File: config.mk
export PLATFORM = ihp-sg13g2
export DESIGN_NAME = qtree_job_sequencer_flat
export DESIGN_NICKNAME = d
export VERILOG_FILES = /design/src/rtl/qtree_job_sequencer_if.sv /design/src/rtl/qtree_job_sequencer.sv /design/src/flat_wrapper.sv
export SDC_FILE = /design/constraint.sdc
export NUM_CORES = 1
export LEC_CHECK = 0
export ABC_AREA = 1
export BUFFER_PORTS_ARGS = -buffer_cell sg13g2_buf_2
export CORE_MARGIN = 20
export CORE_UTILIZATION = 40
export CTS_CLUSTER_SIZE = 7
export DETAILED_ROUTE_END_ITERATION = 6
export HOLD_SLACK_MARGIN = 0.06
export PLACE_DENSITY = 0.86
export SLEW_MARGIN = 20
export SYNTH_ARGS = -nofsm -noshare
export SYNTH_HDL_FRONTEND = slang
export SYNTH_SLANG_ARGS = --single-unit
File: constraint.sdc
create_clock -name aclk -period 1.45 [get_ports aclk]
set_input_delay 0.0725 -clock aclk [delete_from_list [all_inputs] [get_ports aclk]]
set_output_delay 0.0725 -clock aclk [all_outputs]
set_load 0.01 [all_outputs]
File: src/rtl/qtree_job_sequencer_if.sv
// Stream and control bundle for qtree_job_sequencer: operand A/B, mask, kernel,
// result and job control. slave = sequencer side, master = environment side.
interface qtree_job_sequencer_if #(
  parameter int DATA_W = 67,
  parameter int MASK_W = 67,
  parameter int PTR_W  = 32,
  parameter int CNT_W  = 32
);
  logic              start;
  logic              busy;
  logic              done;
  logic              err;

  logic [DATA_W-1:0] a_tdata;
  logic              a_tlast;
  logic              a_tvalid;
  logic              a_tready;

  logic [DATA_W-1:0] b_tdata;
  logic              b_tlast;
  logic              b_tvalid;
  logic              b_tready;

  logic [MASK_W-1:0] m_tdata;
  logic              m_tlast;
  logic              m_tvalid;
  logic              m_tready;

  logic [DATA_W-1:0] k_tdata;
  logic              k_tlast;
  logic              k_tvalid;
  logic              k_tready;

  logic [MASK_W-1:0] km_tdata;
  logic              km_tlast;
  logic              km_tvalid;
  logic              km_tready;

  logic [PTR_W-1:0]  r_tdata;
  logic              r_tready;

  logic [PTR_W-1:0]  result_ptr;
  logic [CNT_W-1:0]  cycles;

  modport slave (
    input  start,
    output busy, done, err,
    input  a_tdata, a_tlast, a_tvalid,
    output a_tready,
    input  b_tdata, b_tlast, b_tvalid,
    output b_tready,
    input  m_tdata, m_tlast, m_tvalid,
    output m_tready,
    output k_tdata, k_tlast, k_tvalid,
    input  k_tready,
    output km_tdata, km_tlast, km_tvalid,
    input  km_tready,
    input  r_tdata,
    output r_tready,
    output result_ptr, cycles
  );

  modport master (
    output start,
    input  busy, done, err,
    output a_tdata, a_tlast, a_tvalid,
    input  a_tready,
    output b_tdata, b_tlast, b_tvalid,
    input  b_tready,
    output m_tdata, m_tlast, m_tvalid,
    input  m_tready,
    input  k_tdata, k_tlast, k_tvalid,
    output k_tready,
    input  km_tdata, km_tlast, km_tvalid,
    output km_tready,
    output r_tdata,
    input  r_tready,
    input  result_ptr, cycles
  );
endinterface

File: src/rtl/qtree_job_sequencer.sv
// Sequences one job: forwards tree A then tree B to the kernel, streams the mask
// alongside, then waits for a valid result. Optional watchdog: QTREE_SEQ_TIMEOUT_EN.
module qtree_job_sequencer #(
  parameter int DATA_W         = 67,
  parameter int MASK_W         = 67,
  parameter int PTR_W          = 32,
  parameter int CNT_W          = 32,
  parameter int TIMEOUT_CYCLES = 100000
) (
  input  logic                  aclk,
  input  logic                  aresetn,
  qtree_job_sequencer_if.slave  bus
);

  localparam logic [2:0] S_IDLE     = 3'd0;
  localparam logic [2:0] S_SEND_A   = 3'd1;
  localparam logic [2:0] S_SEND_B   = 3'd2;
  localparam logic [2:0] S_WAIT_RES = 3'd3;
  localparam logic [2:0] S_DONE     = 3'd4;
  localparam logic [2:0] S_ERR      = 3'd5;

  logic [2:0]       state_q, state_d;
  logic             mask_done_q, mask_done_d;
  logic             err_q, err_d;
  logic [PTR_W-1:0] result_ptr_q, result_ptr_d;
  logic [CNT_W-1:0] cycles_q, cycles_d;

  logic sel_a;
  logic sel_b;
  logic in_job;
  logic mask_window;
  logic a_last_hs;
  logic b_last_hs;
  logic m_last_hs;
  logic res_hit;
  logic timeout_hit;

  // Every ready/valid is qualified by aresetn so nothing handshakes in a reset cycle.
  assign sel_a       = aresetn && (state_q == S_SEND_A);
  assign sel_b       = aresetn && (state_q == S_SEND_B);
  assign in_job      = (state_q == S_SEND_A) || (state_q == S_SEND_B) ||
                       (state_q == S_WAIT_RES);
  assign mask_window = aresetn && in_job && !mask_done_q;

  assign bus.k_tdata   = sel_b ? bus.b_tdata : bus.a_tdata;
  assign bus.k_tlast   = sel_b ? bus.b_tlast : bus.a_tlast;
  assign bus.k_tvalid  = (sel_a && bus.a_tvalid) || (sel_b && bus.b_tvalid);
  assign bus.a_tready  = sel_a && bus.k_tready;
  assign bus.b_tready  = sel_b && bus.k_tready;

  assign bus.km_tdata  = bus.m_tdata;
  assign bus.km_tlast  = bus.m_tlast;
  assign bus.km_tvalid = mask_window && bus.m_tvalid;
  assign bus.m_tready  = mask_window && bus.km_tready;

  assign bus.r_tready  = aresetn && (state_q == S_WAIT_RES) && mask_done_q;

  assign bus.busy       = (state_q != S_IDLE);
  assign bus.done       = (state_q == S_DONE);
  assign bus.err        = err_q;
  assign bus.result_ptr = result_ptr_q;
  assign bus.cycles     = cycles_q;

  assign a_last_hs = bus.a_tvalid && bus.a_tready && bus.a_tlast;
  assign b_last_hs = bus.b_tvalid && bus.b_tready && bus.b_tlast;
  assign m_last_hs = bus.m_tvalid && bus.m_tready && bus.m_tlast;
  assign res_hit   = bus.r_tready && bus.r_tdata[0];

`ifdef QTREE_SEQ_TIMEOUT_EN
  // DONE and ERR are already on their way out, so the watchdog only covers the job proper.
  assign timeout_hit = in_job && (cycles_q >= CNT_W'(TIMEOUT_CYCLES));
`else
  logic unused_timeout;
  assign unused_timeout = ^TIMEOUT_CYCLES;
  assign timeout_hit    = 1'b0;
`endif

  always_comb begin
    state_d      = state_q;
    mask_done_d  = mask_done_q;
    err_d        = err_q;
    result_ptr_d = result_ptr_q;
    cycles_d     = cycles_q;

    if (state_q != S_IDLE && !(&cycles_q)) begin
      cycles_d = cycles_q + CNT_W'(1);
    end
    if (m_last_hs) begin
      mask_done_d = 1'b1;
    end

    if (timeout_hit) begin
      state_d = S_ERR;
      err_d   = 1'b1;
    end else begin
      case (state_q)
        S_IDLE: begin
          if (bus.start) begin
            state_d     = S_SEND_A;
            cycles_d    = '0;
            err_d       = 1'b0;
            mask_done_d = 1'b0;
          end
        end
        S_SEND_A: begin
          if (a_last_hs) state_d = S_SEND_B;
        end
        S_SEND_B: begin
          if (b_last_hs) state_d = S_WAIT_RES;
        end
        S_WAIT_RES: begin
          if (res_hit) begin
            result_ptr_d = bus.r_tdata;
            state_d      = S_DONE;
          end
        end
        S_DONE:  state_d = S_IDLE;
        S_ERR:   state_d = S_IDLE;
        default: state_d = S_IDLE;
      endcase
    end
  end

  always_ff @(posedge aclk) begin
    if (!aresetn) begin
      state_q      <= S_IDLE;
      mask_done_q  <= 1'b0;
      err_q        <= 1'b0;
      result_ptr_q <= '0;
      cycles_q     <= '0;
    end else begin
      state_q      <= state_d;
      mask_done_q  <= mask_done_d;
      err_q        <= err_d;
      result_ptr_q <= result_ptr_d;
      cycles_q     <= cycles_d;
    end
  end

endmodule

File: src/flat_wrapper.sv
// flat-port wrapper written by rule: the top's interface ports become plain ports
module qtree_job_sequencer_flat 
#(
  parameter int DATA_W         = 67,
  parameter int MASK_W         = 67,
  parameter int PTR_W          = 32,
  parameter int CNT_W          = 32,
  parameter int TIMEOUT_CYCLES = 100000
)
  (aclk, aresetn, bus_start, bus_busy, bus_done, bus_err, bus_a_tdata, bus_a_tlast, bus_a_tvalid, bus_a_tready, bus_b_tdata, bus_b_tlast, bus_b_tvalid, bus_b_tready, bus_m_tdata, bus_m_tlast, bus_m_tvalid, bus_m_tready, bus_k_tdata, bus_k_tlast, bus_k_tvalid, bus_k_tready, bus_km_tdata, bus_km_tlast, bus_km_tvalid, bus_km_tready, bus_r_tdata, bus_r_tready, bus_result_ptr, bus_cycles);
  qtree_job_sequencer_if #(.DATA_W(DATA_W), .MASK_W(MASK_W), .PTR_W(PTR_W), .CNT_W(CNT_W)) bus_i ();
  input  logic aclk;
  input  logic aresetn;
  input wire logic [$bits(bus_i.start)-1:0] bus_start;
  output wire logic [$bits(bus_i.busy)-1:0] bus_busy;
  output wire logic [$bits(bus_i.done)-1:0] bus_done;
  output wire logic [$bits(bus_i.err)-1:0] bus_err;
  input wire logic [$bits(bus_i.a_tdata)-1:0] bus_a_tdata;
  input wire logic [$bits(bus_i.a_tlast)-1:0] bus_a_tlast;
  input wire logic [$bits(bus_i.a_tvalid)-1:0] bus_a_tvalid;
  output wire logic [$bits(bus_i.a_tready)-1:0] bus_a_tready;
  input wire logic [$bits(bus_i.b_tdata)-1:0] bus_b_tdata;
  input wire logic [$bits(bus_i.b_tlast)-1:0] bus_b_tlast;
  input wire logic [$bits(bus_i.b_tvalid)-1:0] bus_b_tvalid;
  output wire logic [$bits(bus_i.b_tready)-1:0] bus_b_tready;
  input wire logic [$bits(bus_i.m_tdata)-1:0] bus_m_tdata;
  input wire logic [$bits(bus_i.m_tlast)-1:0] bus_m_tlast;
  input wire logic [$bits(bus_i.m_tvalid)-1:0] bus_m_tvalid;
  output wire logic [$bits(bus_i.m_tready)-1:0] bus_m_tready;
  output wire logic [$bits(bus_i.k_tdata)-1:0] bus_k_tdata;
  output wire logic [$bits(bus_i.k_tlast)-1:0] bus_k_tlast;
  output wire logic [$bits(bus_i.k_tvalid)-1:0] bus_k_tvalid;
  input wire logic [$bits(bus_i.k_tready)-1:0] bus_k_tready;
  output wire logic [$bits(bus_i.km_tdata)-1:0] bus_km_tdata;
  output wire logic [$bits(bus_i.km_tlast)-1:0] bus_km_tlast;
  output wire logic [$bits(bus_i.km_tvalid)-1:0] bus_km_tvalid;
  input wire logic [$bits(bus_i.km_tready)-1:0] bus_km_tready;
  input wire logic [$bits(bus_i.r_tdata)-1:0] bus_r_tdata;
  output wire logic [$bits(bus_i.r_tready)-1:0] bus_r_tready;
  output wire logic [$bits(bus_i.result_ptr)-1:0] bus_result_ptr;
  output wire logic [$bits(bus_i.cycles)-1:0] bus_cycles;
  assign bus_i.start = bus_start;
  assign bus_busy = bus_i.busy;
  assign bus_done = bus_i.done;
  assign bus_err = bus_i.err;
  assign bus_i.a_tdata = bus_a_tdata;
  assign bus_i.a_tlast = bus_a_tlast;
  assign bus_i.a_tvalid = bus_a_tvalid;
  assign bus_a_tready = bus_i.a_tready;
  assign bus_i.b_tdata = bus_b_tdata;
  assign bus_i.b_tlast = bus_b_tlast;
  assign bus_i.b_tvalid = bus_b_tvalid;
  assign bus_b_tready = bus_i.b_tready;
  assign bus_i.m_tdata = bus_m_tdata;
  assign bus_i.m_tlast = bus_m_tlast;
  assign bus_i.m_tvalid = bus_m_tvalid;
  assign bus_m_tready = bus_i.m_tready;
  assign bus_k_tdata = bus_i.k_tdata;
  assign bus_k_tlast = bus_i.k_tlast;
  assign bus_k_tvalid = bus_i.k_tvalid;
  assign bus_i.k_tready = bus_k_tready;
  assign bus_km_tdata = bus_i.km_tdata;
  assign bus_km_tlast = bus_i.km_tlast;
  assign bus_km_tvalid = bus_i.km_tvalid;
  assign bus_i.km_tready = bus_km_tready;
  assign bus_i.r_tdata = bus_r_tdata;
  assign bus_r_tready = bus_i.r_tready;
  assign bus_result_ptr = bus_i.result_ptr;
  assign bus_cycles = bus_i.cycles;
  qtree_job_sequencer #(.DATA_W(DATA_W), .MASK_W(MASK_W), .PTR_W(PTR_W), .CNT_W(CNT_W), .TIMEOUT_CYCLES(TIMEOUT_CYCLES)) u_core (.aclk(aclk), .aresetn(aresetn), .bus(bus_i));
endmodule
==> results of run 1 <==
==> final cells by class <==
| type | instances | area [sq um] |
|---|---|---|
| Clock buffer | 17 | 749 |
| Clock inverter | 12 | 65.3 |
| Fill cell | 951 | 6680 |
| Inverter | 60 | 339 |
| Multi-Input combinational cell | 308 | 3420 |
| Tie cell | 69 | 501 |
| Sequential cell | 68 | 3340 |
| Timing Repair Buffer | 398 | 3850 |
==> worst max-delay path, cell delays in order, from the launching register on <==
cell	delay, ns
dfrbpq_1	0.21
nand2_2	0.08
nor3_2	0.11
nand2_2	0.10
nor2_2	0.09
nand3_1	0.18
buf_1	0.12
nor3_1	0.15
xnor2_1	0.14
nor2_1	0.06
==> cell usage in the layout, fill, tap and decap left out, types with 4 or more instances in the layout <==
cell           Yosys  final
tiehi              1     68
nor3_1            21     20
nor2_2             6      7
dlygate4sd3_1      0     33
inv_1             55     67
nand2b_1           8      8
dfrbpq_1          68     65
buf_4              1     12
inv_2              4      4
buf_16             0     16
nor2b_2            5      5
nor3_2             5      6
nand2_2            9      9
buf_1             83     35
nor2_1            38     37
o21ai_1           37     37
mux2_1            67     67
a21oi_1           48     48
nor2b_1           11     11
buf_2              6    318
nand2_1           28     28
nand3_1           12     12
==> layer usage <==
metal,wire [um],track usage (%)
Metal5,354,0.434
Metal4,1220,0.753
Metal3,12800,16.6
Metal2,13000,26.1
==> per-stage QoR <==
stage	instance area, sq um	total power, mW	instances	hold slack [ns]	util [%]
finish	12300	6.13	932	0.0665	64.7
global route	12300	6.35	932	0.0904	64.7
detailed placement	10800	3.72	862	0.145	56.8
floorplan	8260	3.27	596	0.178	-
global placement	10800	3.70	862	0.145	56.8
CTS	12200	6.15	924	0.0754	64.1
==> power breakdown <==
part / internal, mW / switching [mW]
logic: 0.633 / 0.556
registers: 2.59 / 0.0224
clock network: 1.67 / 0.658
total: 4.89 / 1.24
==> cells by family (layout without fill, tap and decap cells) <==
kind of cell              after synthesis  in the layout
AOI/OAI and AO/OA                      87             87
DFF                                    68             68
buffers and inverters                 151            487
and+or+nand+nor                       151            151
xor gates and xnor gates                3              3
muxes                                  67             67
other                                   2             69
==> flip-flops by register name (all words and copies together) (netlist names) <==
register,cells
u_core.bus.cycles,32
u_core.mask_done_q,1
u_core.state_q,3
u_core.bus.result_ptr,32
==> path summary, 6_finish.rpt <==
kind / start / to / slack (ns)
min: bus_m_tlast / u_core.mask_done_q / 0.07
max reg2reg: u_core.bus.cycles[4] / u_core.bus.cycles[15] / 0.1
min reg2reg: u_core.bus.result_ptr[27] / u_core.bus.result_ptr[27] / 0.28
max: u_core.bus.cycles[4] / u_core.bus.cycles[15] / 0.1
==> what timing repair did <==
item                                    CTS  global route
pin swaps                                 1             4
hold buffers                             33             0
endpoints found under the setup margin   40            75
gates resized for setup                  10            10
hold endpoints to repair                 33             0
setup buffers                             0             8
==> impl_metrics.csv, run 1 <==
group,metric,value,unit
status,status,"finished, violations left",
status,violations,"max-fanout violations",
drt,routed_wl,27300,um
clocking,cts_buffers,17,
drt,ant_nets,0,
critical_path,cp.required,1.62,ns
critical_path,worstRegToRegCells,9,
pwr,power_leakage,516,nW
global_routing,grt_max_degree,17,
clocking,clockBufferDepth,2,
drt,vias_per_cell,4.99,
floorplan,io_pins,453,
layout,nNetsFinal,1166,
synth,synth-main-ff-cell,"dfrbpq_1",
clocking,clk_pin_slew,0.03,ns
drt,dr_total_vias,4653,
synth,ys_warn_count,1,
synth,synth_top_area_share,42.8,%
sta,finalHoldViolCount,0,
placement,gp_congestion,0.558,
synth,synthTopCellsByArea,"dfrbpq_1 43%, mux2_1 16%, buf_1 7.7%, a21oi_1 5.6%, o21ai_1 4.3%",
clocking,ctsHtreeMaxLevel,4,
synth,synth-xor-area-share,0.560,%
drt,dr.pass1.iters,4,
global_routing,grt_pass1_vias,4621,
sta,fin_crit,1.35,ns
clocking,cts_tree,"done",
placement,post-dp-hpwl,23400,um
floorplan,fp.dieW,179,um
sta,fin_skew,0.0121,ns
layout,drive_gt1_share,41.1,%
critical_path,cp_max_fo,4,
sta,finalMaxSlewViolations,0,
floorplan,rows,36,
sta,drv_fanout,1,
global_routing,grt_pass1_wl,36700,um
global_routing,antenna_found_initial,0,
drt,drc,0,
sta,finalWorstSetupSlack,0.0983,ns
synth,yosys.area.top_type,"dfrbpq_1",
synth,post_synth.cell_area_avg,14.7,sq um
clocking,clock-sinks,68,
synth,yosysSeqAreaShare,42.8,%
synth,synthTopCellsByCount,"83 x buf_1, 68 x dfrbpq_1, 67 x mux2_1",
drt,avgRoutedWirePerCell,29.3,um
drt,drt_iter0_markers,242,
sta,worst_slew_pin_slew,0.270,ns
synth,yosys.cell_count.top_type,"buf_1",
synth,syn_inst,529,
critical_path,critPathLaunchType,"register",
floorplan,nWellTaps,0,
worst_hold_path,holdPathStages,4,
synth,synth_compound_area_share,10.3,%
placement,pre_cts_slack,0.110,ns
layout,diodes,0,
worst_hold_path,hp-class,"primary input to register",
sta,tns,0,ns
pwr,ir_worst_vdd,8350,uV
synth,synth-simple-area-share,17.2,%
flow_run,cap_violations,0,
sta,min_period_over_period,93.2,%
clocking,clock_latency,0.29,ns
floorplan,coreArea,18900,sq um
synth,synth_comb_area_leader,"simple AND/OR/NAND/NOR gates",
floorplan,dieArea,32200,sq um
synth,syn_area,7780,sq um
clocking,root_buffer,"buf_8",
layout,area_growth,57.7,%
sta,slew_headroom,89.2,%
global_routing,overflow,0,
global_routing,grtUsageTotal,10.7,%
critical_path,critPathKind,"register to register",
floorplan,die_h,179,um
critical_path,arrival,1.53,ns
sta,clock.fmax,740,MHz
pwr,power_density,500,nW/um^2
synth,synth.distinct_cells,31,
sta,setup_viol,0,
synth,ys_ff_latch,68,
synth,synthMuxAreaShare,15.6,%
critical_path,end_kind,"register",
placement,portBuffers,317,
floorplan,initial_utilization,41.1,%
Power figures use the tool's default switching activity.
==> run 2: changes to the inputs <==
--- a/config.mk
+++ b/config.mk
@@ -7,5 +7,5 @@
 export LEC_CHECK = 0
 export ABC_AREA = 1
-export BUFFER_PORTS_ARGS = -buffer_cell sg13g2_buf_2
+export BUFFER_PORTS_ARGS = -buffer_cell sg13g2_buf_4
 export CORE_MARGIN = 20
 export CORE_UTILIZATION = 40
==> constraint.sdc (replaced) <==
create_clock -name aclk -period 1.3 [get_ports aclk]
set_input_delay 0.39 -clock aclk [delete_from_list [all_inputs] [get_ports aclk]]
set_output_delay 0.39 -clock aclk [all_outputs]
set_load 0.01 [all_outputs]
==> run 2 against run 1 <==
The flow finishes with violations (max-fanout violations, negative setup slack). Cell area is 22% higher. Count of clock-buffer cells in the layout stayed put. First-iteration DRC count is 19% lower. Die area stayed put. Register-to-register slack worse by 0.22 ns. Critical path type is now register to output pin. Highest routed layer is now Metal4.
==> impl_metrics.csv, run 2 (synthesis results as in run 1) <==
group,metric,value,unit
flow_run,cap_violations,0,
worst_hold_path,holdPathStages,3,
sta,worst_slew_pin_slew,0.171,ns
floorplan,initial_utilization,41.1,%
status,status,"finished, violations left",
drt,dr.pass1.iters,4,
critical_path,crit_buf_inv,4,
critical_path,r2r-end,"u_core.bus.cycles[30]",
critical_path,critPathKind,"register to output pin",
global_routing,grt_max_degree,17,
floorplan,fp.dieW,179,um
clocking,clock_latency,0.30,ns
critical_path,path_common_cell,"buf_8",
critical_path,arrival,1.19,ns
placement,pre_cts_slack,-0.237,ns
floorplan,coreArea,18900,sq um
layout,mostFrequentLayoutCells,"307 x buf_4, 77 x buf_1, 68 x tiehi",
clocking,cts_hold_buf,0,
sta,clock.fmax,634,MHz
sta,fin_skew,0.0189,ns
floorplan,die_h,179,um
global_routing,grtUsageTotal,10.6,%
drt,drc,0,
critical_path,worstRegToRegCells,14,
sta,slew_headroom,93.2,%
layout,nNetsFinal,1212,
drt,routed_wl,28300,um
global_routing,grt_pass1_wl,36700,um
drt,ant_nets,0,
status,violations,"max-fanout violations, negative setup slack",
clocking,clk_pin_slew,0.03,ns
floorplan,nWellTaps,0,
drt,drt_iter0_markers,197,
critical_path,r2r-start,"u_core.state_q[0]",
worst_hold_path,min-delay-start,"bus_km_tready",
layout,fin_cells,978,
drt,dr_total_vias,4860,
layout,drive_gt1_share,49.6,%
clocking,clockBufferDepth,2,
drt,avgRoutedWirePerCell,28.9,um
placement,post-dp-hpwl,23000,um
drt,vias_per_cell,4.97,
sta,drv_fanout,1,
critical_path,r2r_slack,-0.12,ns
placement,gp_congestion,0.626,
sta,finalWorstSetupSlack,-0.278,ns
floorplan,rows,36,
global_routing,antenna_found_initial,0,
worst_hold_path,hp-class,"primary input to register",
sta,min_period_over_period,121,%
critical_path,path_cells,"nor2_2 -> nand3_1 -> buf_8 -> buf_8 -> buf_8 -> mux2_1 -> buf_4",
global_routing,grt_pass1_vias,4733,
worst_hold_path,min_to,"u_core.mask_done_q",
clocking,root_buffer,"buf_8",
sta,setup_viol,109,
placement,dp.cells,914,
floorplan,io_pins,453,
critical_path,worst_path_max_delay_cell,"dfrbpq_1",
sta,finalMaxSlewViolations,0,
clocking,clock-sinks,68,
critical_path,cp.required,0.91,ns
clocking,ctsHtreeMaxLevel,4,
critical_path,critPathMaxStageDelay,0.18,ns
placement,portBuffers,317,
critical_path,cp_max_fo,8,
layout,diodes,0,
sta,fin_crit,1.58,ns
pwr,power_density,503,nW/um^2
clocking,cts_tree,"done",
layout,final_common_cell,"buf_4",
floorplan,dieArea,32200,sq um
layout,final_util,79.1,%
global_routing,overflow,0,
sta,rsz0062_at_grt,"yes",
pwr,power_leakage,425,nW
critical_path,cpLargestDelayFamily,"buffers and inverters",
sta,finalHoldViolCount,0,
clocking,cts_buffers,17,
layout,area_growth,92.7,%
critical_path,critPathLaunchType,"register",
pwr,ir_worst_vdd,49600,uV
critical_path,end_kind,"output pin",
run 2: timing repair:
| item | 4_1_cts | 5_1_grt |
|---|---|---|
| setup endpoints to repair | 78 | 140 |
| setup buffers | 7 | 33 |
| pin swaps | 5 | 36 |
| gates cloned | 0 | 0 |
| resized for setup | 23 | 105 |
| endpoints found under the hold margin | 0 | 0 |
run 2: final cells by class:
cell class	count	area, sq um
inverters	60	348
clock buffers	17	749
flip-flops and latches	68	3330
fillers	711	3960
repair buffers	444	6250
clock inverters	12	65.3
multi-input cells	308	3740
tie cells	69	501
run 2: how the worst max path moves through the flow:
stage | start | end | slack (ns) | depth (start not counted)
after global placement | aresetn | bus_k_tdata[5] | -0.18 | 6
final | u_core.state_q[2] | bus_k_tdata[20] | -0.28 | 7
after detailed placement | aresetn | bus_k_tlast | -0.24 | 7
after floorplan | aresetn | bus_k_tdata[28] | -0.008 | 5
after CTS | u_core.state_q[0] | bus_k_tdata[60] | -0.28 | 7
after global routing | u_core.state_q[0] | bus_k_tdata[8] | -0.37 | 7
run 2: stage by stage:
step | hold slack (ns) | total power [mW] | area [sq um] | TNS, ns
finish | 0.286 | 7.54 | 15000 | -20.06
global placement | 0.278 | 4.54 | 13200 | -12.94
floorplan | 0.290 | 3.74 | 8480 | -0.360
CTS | 0.269 | 7.33 | 14200 | -18.52
detailed placement | 0.282 | 4.56 | 13200 | -15.99
global route | 0.276 | 7.78 | 15000 | -31.64
run 2: worst min-delay path, stage by stage:
cell and delay (ns):
buf_4 0.06, nand2_1 0.04, a21oi_2 0.04
run 2: per-layer routing:
| layer | track usage (%) | vias to the layer above | wire (um) |
|---|---|---|---|
| Metal5 | 0 | - | 0 |
| Metal3 | 17.4 | 144 | 13100 |
| Metal1 | - | 2539 | - |
| Metal2 | 25.7 | 2177 | 14200 |
| Metal4 | 0.242 | 0 | 973 |
run 2: where the power goes:
group / switching [mW] / internal (mW) / total [mW]
Sequential: 0.0169 / 2.89 / 2.90
Clock: 0.781 / 1.87 / 2.65
Combinational: 0.759 / 1.23 / 1.99
==> run 3: changes to the inputs <==
SKIP_CTS_REPAIR_TIMING = 1   (was default)
==> run 3 against run 2 <==
The run still ends with max-fanout violations, negative setup slack unresolved. Maximum frequency shrank 1.9%. Final cell count shrank 0.82%. Wire length shrank 0.53%. Sequential power is essentially flat. Worst hold slack is essentially flat. Total power shrank 1.7%. Critical endpoint is now bus_k_tdata[31]. Highest routed layer unchanged.
==> impl_metrics.csv, run 3 (synthesis results as in run 1) <==
group,metric,value,unit
pwr,power.total,7.41,mW
layout,drive_gt1_share,47.7,%
drt,avgRoutedWirePerCell,29.0,um
critical_path,end_kind,"output pin",
drt,vias_per_cell,4.91,
critical_path,critPathKind,"register to output pin",
drt,drc,0,
floorplan,rows,36,
sta,fin_skew,0.0225,ns
pwr,ir_worst_vdd,61100,uV
critical_path,cp.required,0.91,ns
drt,drt_iter0_markers,168,
layout,nNetsFinal,1204,
placement,portBuffers,317,
layout,final_common_cell,"buf_4",
floorplan,coreArea,18900,sq um
global_routing,gr-max-usage-layer,"Metal2",
global_routing,grt_max_degree,17,
pwr,sw_frac_of_total,20.6,%
flow_run,cap_violations,0,
layout,area_growth,88.8,%
sta,worst_slew_pin_slew,0.173,ns
placement,dpl_cell_area,13200,sq um
floorplan,dieArea,32200,sq um
floorplan,die_h,179,um
sta,setup_viol,91,
layout,mostFrequentLayoutCells,"312 x buf_4, 75 x buf_1, 68 x tiehi",
critical_path,critPathLaunchType,"register",
clocking,clock-sinks,68,
global_routing,antenna_found_initial,0,
global_routing,grtUsageTotal,10.5,%
global_routing,metal2_usage,25.4,%
sta,finalHoldViolCount,0,
layout,fin_cells,970,
clocking,clockBufferDepth,2,
clocking,cts_tree,"done",
pwr,switchingPower,1.53,mW
clocking,clock_latency,0.30,ns
drt,dr.pass1.iters,4,
sta,min_period_over_period,124,%
clocking,cts_buffers,17,
status,status,"finished, violations left",
pwr,power_frac_comb,25.1,%
global_routing,grtUsagemetal4,0.242,%
global_routing,grt.metal3_usage,17.3,%
sta,clock.fmax,621,MHz
floorplan,io_pins,453,
clocking,ctsHtreeMaxLevel,4,
critical_path,cp_max_fo,8,
global_routing,grt_pass1_vias,4705,
sta,tns,-20.14,ns
pwr,power_leakage,436,nW
drt,dr_total_vias,4762,
critical_path,arrival,1.22,ns
floorplan,nWellTaps,0,
sta,slew_headroom,93.1,%
sta,finalWorstSetupSlack,-0.310,ns
placement,post-dp-hpwl,23000,um
layout,diodes,0,
sta,rsz0062_at_grt,"yes",
floorplan,fp.dieW,179,um
drt,ant_nets,0,
layout,final_util,77.5,%
global_routing,grt_pass1_wl,36400,um
worst_hold_path,hp-class,"primary input to register",
global_routing,overflow,0,
pwr,p_int,5.88,mW
clocking,clk_pin_slew,0.03,ns
pwr,seq_power_share,39.2,%
sta,finalMaxSlewViolations,0,
drt,routed_wl,28100,um
clocking,root_buffer,"buf_8",
floorplan,initial_utilization,41.1,%
pwr,power_density,505,nW/um^2
pwr,p_clk_share,35.7,%
placement,gp_congestion,0.626,
layout,fin_area,14700,sq um
sta,drv_fanout,1,
placement,dp.cells,914,
status,violations,"max-fanout violations, negative setup slack",
sta,fin_crit,1.61,ns
-- run 3: worst max-delay path, cell delays in order (launching register included) --
cell	delay, ns
dfrbpq_2	0.20
nor2_2	0.07
nand3_1	0.12
buf_8	0.12
buf_8	0.09
buf_16	0.08
mux2_1	0.15
buf_4	0.10
-- run 3: cell type report --
class / count / area [sq um]
Timing Repair Buffer: 436 / 6040
Sequential cell: 68 / 3340
Tie cell: 69 / 501
Clock buffer: 17 / 749
Fill cell: 742 / 4260
Multi-Input combinational cell: 308 / 3630
Inverter: 60 / 361
Clock inverter: 12 / 65.3
-- run 3: stage by stage --
| step | hold WS (ns) | worst slack [ns] |
|---|---|---|
| floorplan | 0.290 | -0.00832 |
| global placement | 0.278 | -0.183 |
| detailed placement | 0.282 | -0.237 |
| CTS | 0.269 | -0.339 |
| global route | 0.276 | -0.394 |
| finish | 0.286 | -0.310 |
-- run 3: metal layers --
layer	vias up	routed length, um
Metal5	-	0
Metal4	0	498
Metal3	86	13200
Metal2	2150	14400
Metal1	2526	-
-- run 3: path summary, 6_finish.rpt --
kind / startpoint / endpoint / slack (ns) / depth (start not counted)
worst min-delay path: bus_km_tready / u_core.mask_done_q / 0.29 / 3
worst min register to register: u_core.bus.result_ptr[9] / u_core.bus.result_ptr[9] / 0.29 / 2
worst max register to register: u_core.bus.cycles[4] / u_core.bus.cycles[30] / -0.06 / 12
worst max-delay path: u_core.state_q[2] / bus_k_tdata[31] / -0.31 / 7
-- run 3: power groups by stage --
stage | sequential [mW] | combinational, mW | clock, mW
after global placement | 2.93 | 1.61 | 0
after CTS | 2.90 | 1.64 | 2.68
after detailed placement | 2.93 | 1.63 | 0
after global routing | 2.91 | 1.97 | 2.78
final | 2.91 | 1.86 | 2.65
after floorplan | 2.93 | 0.812 | 0
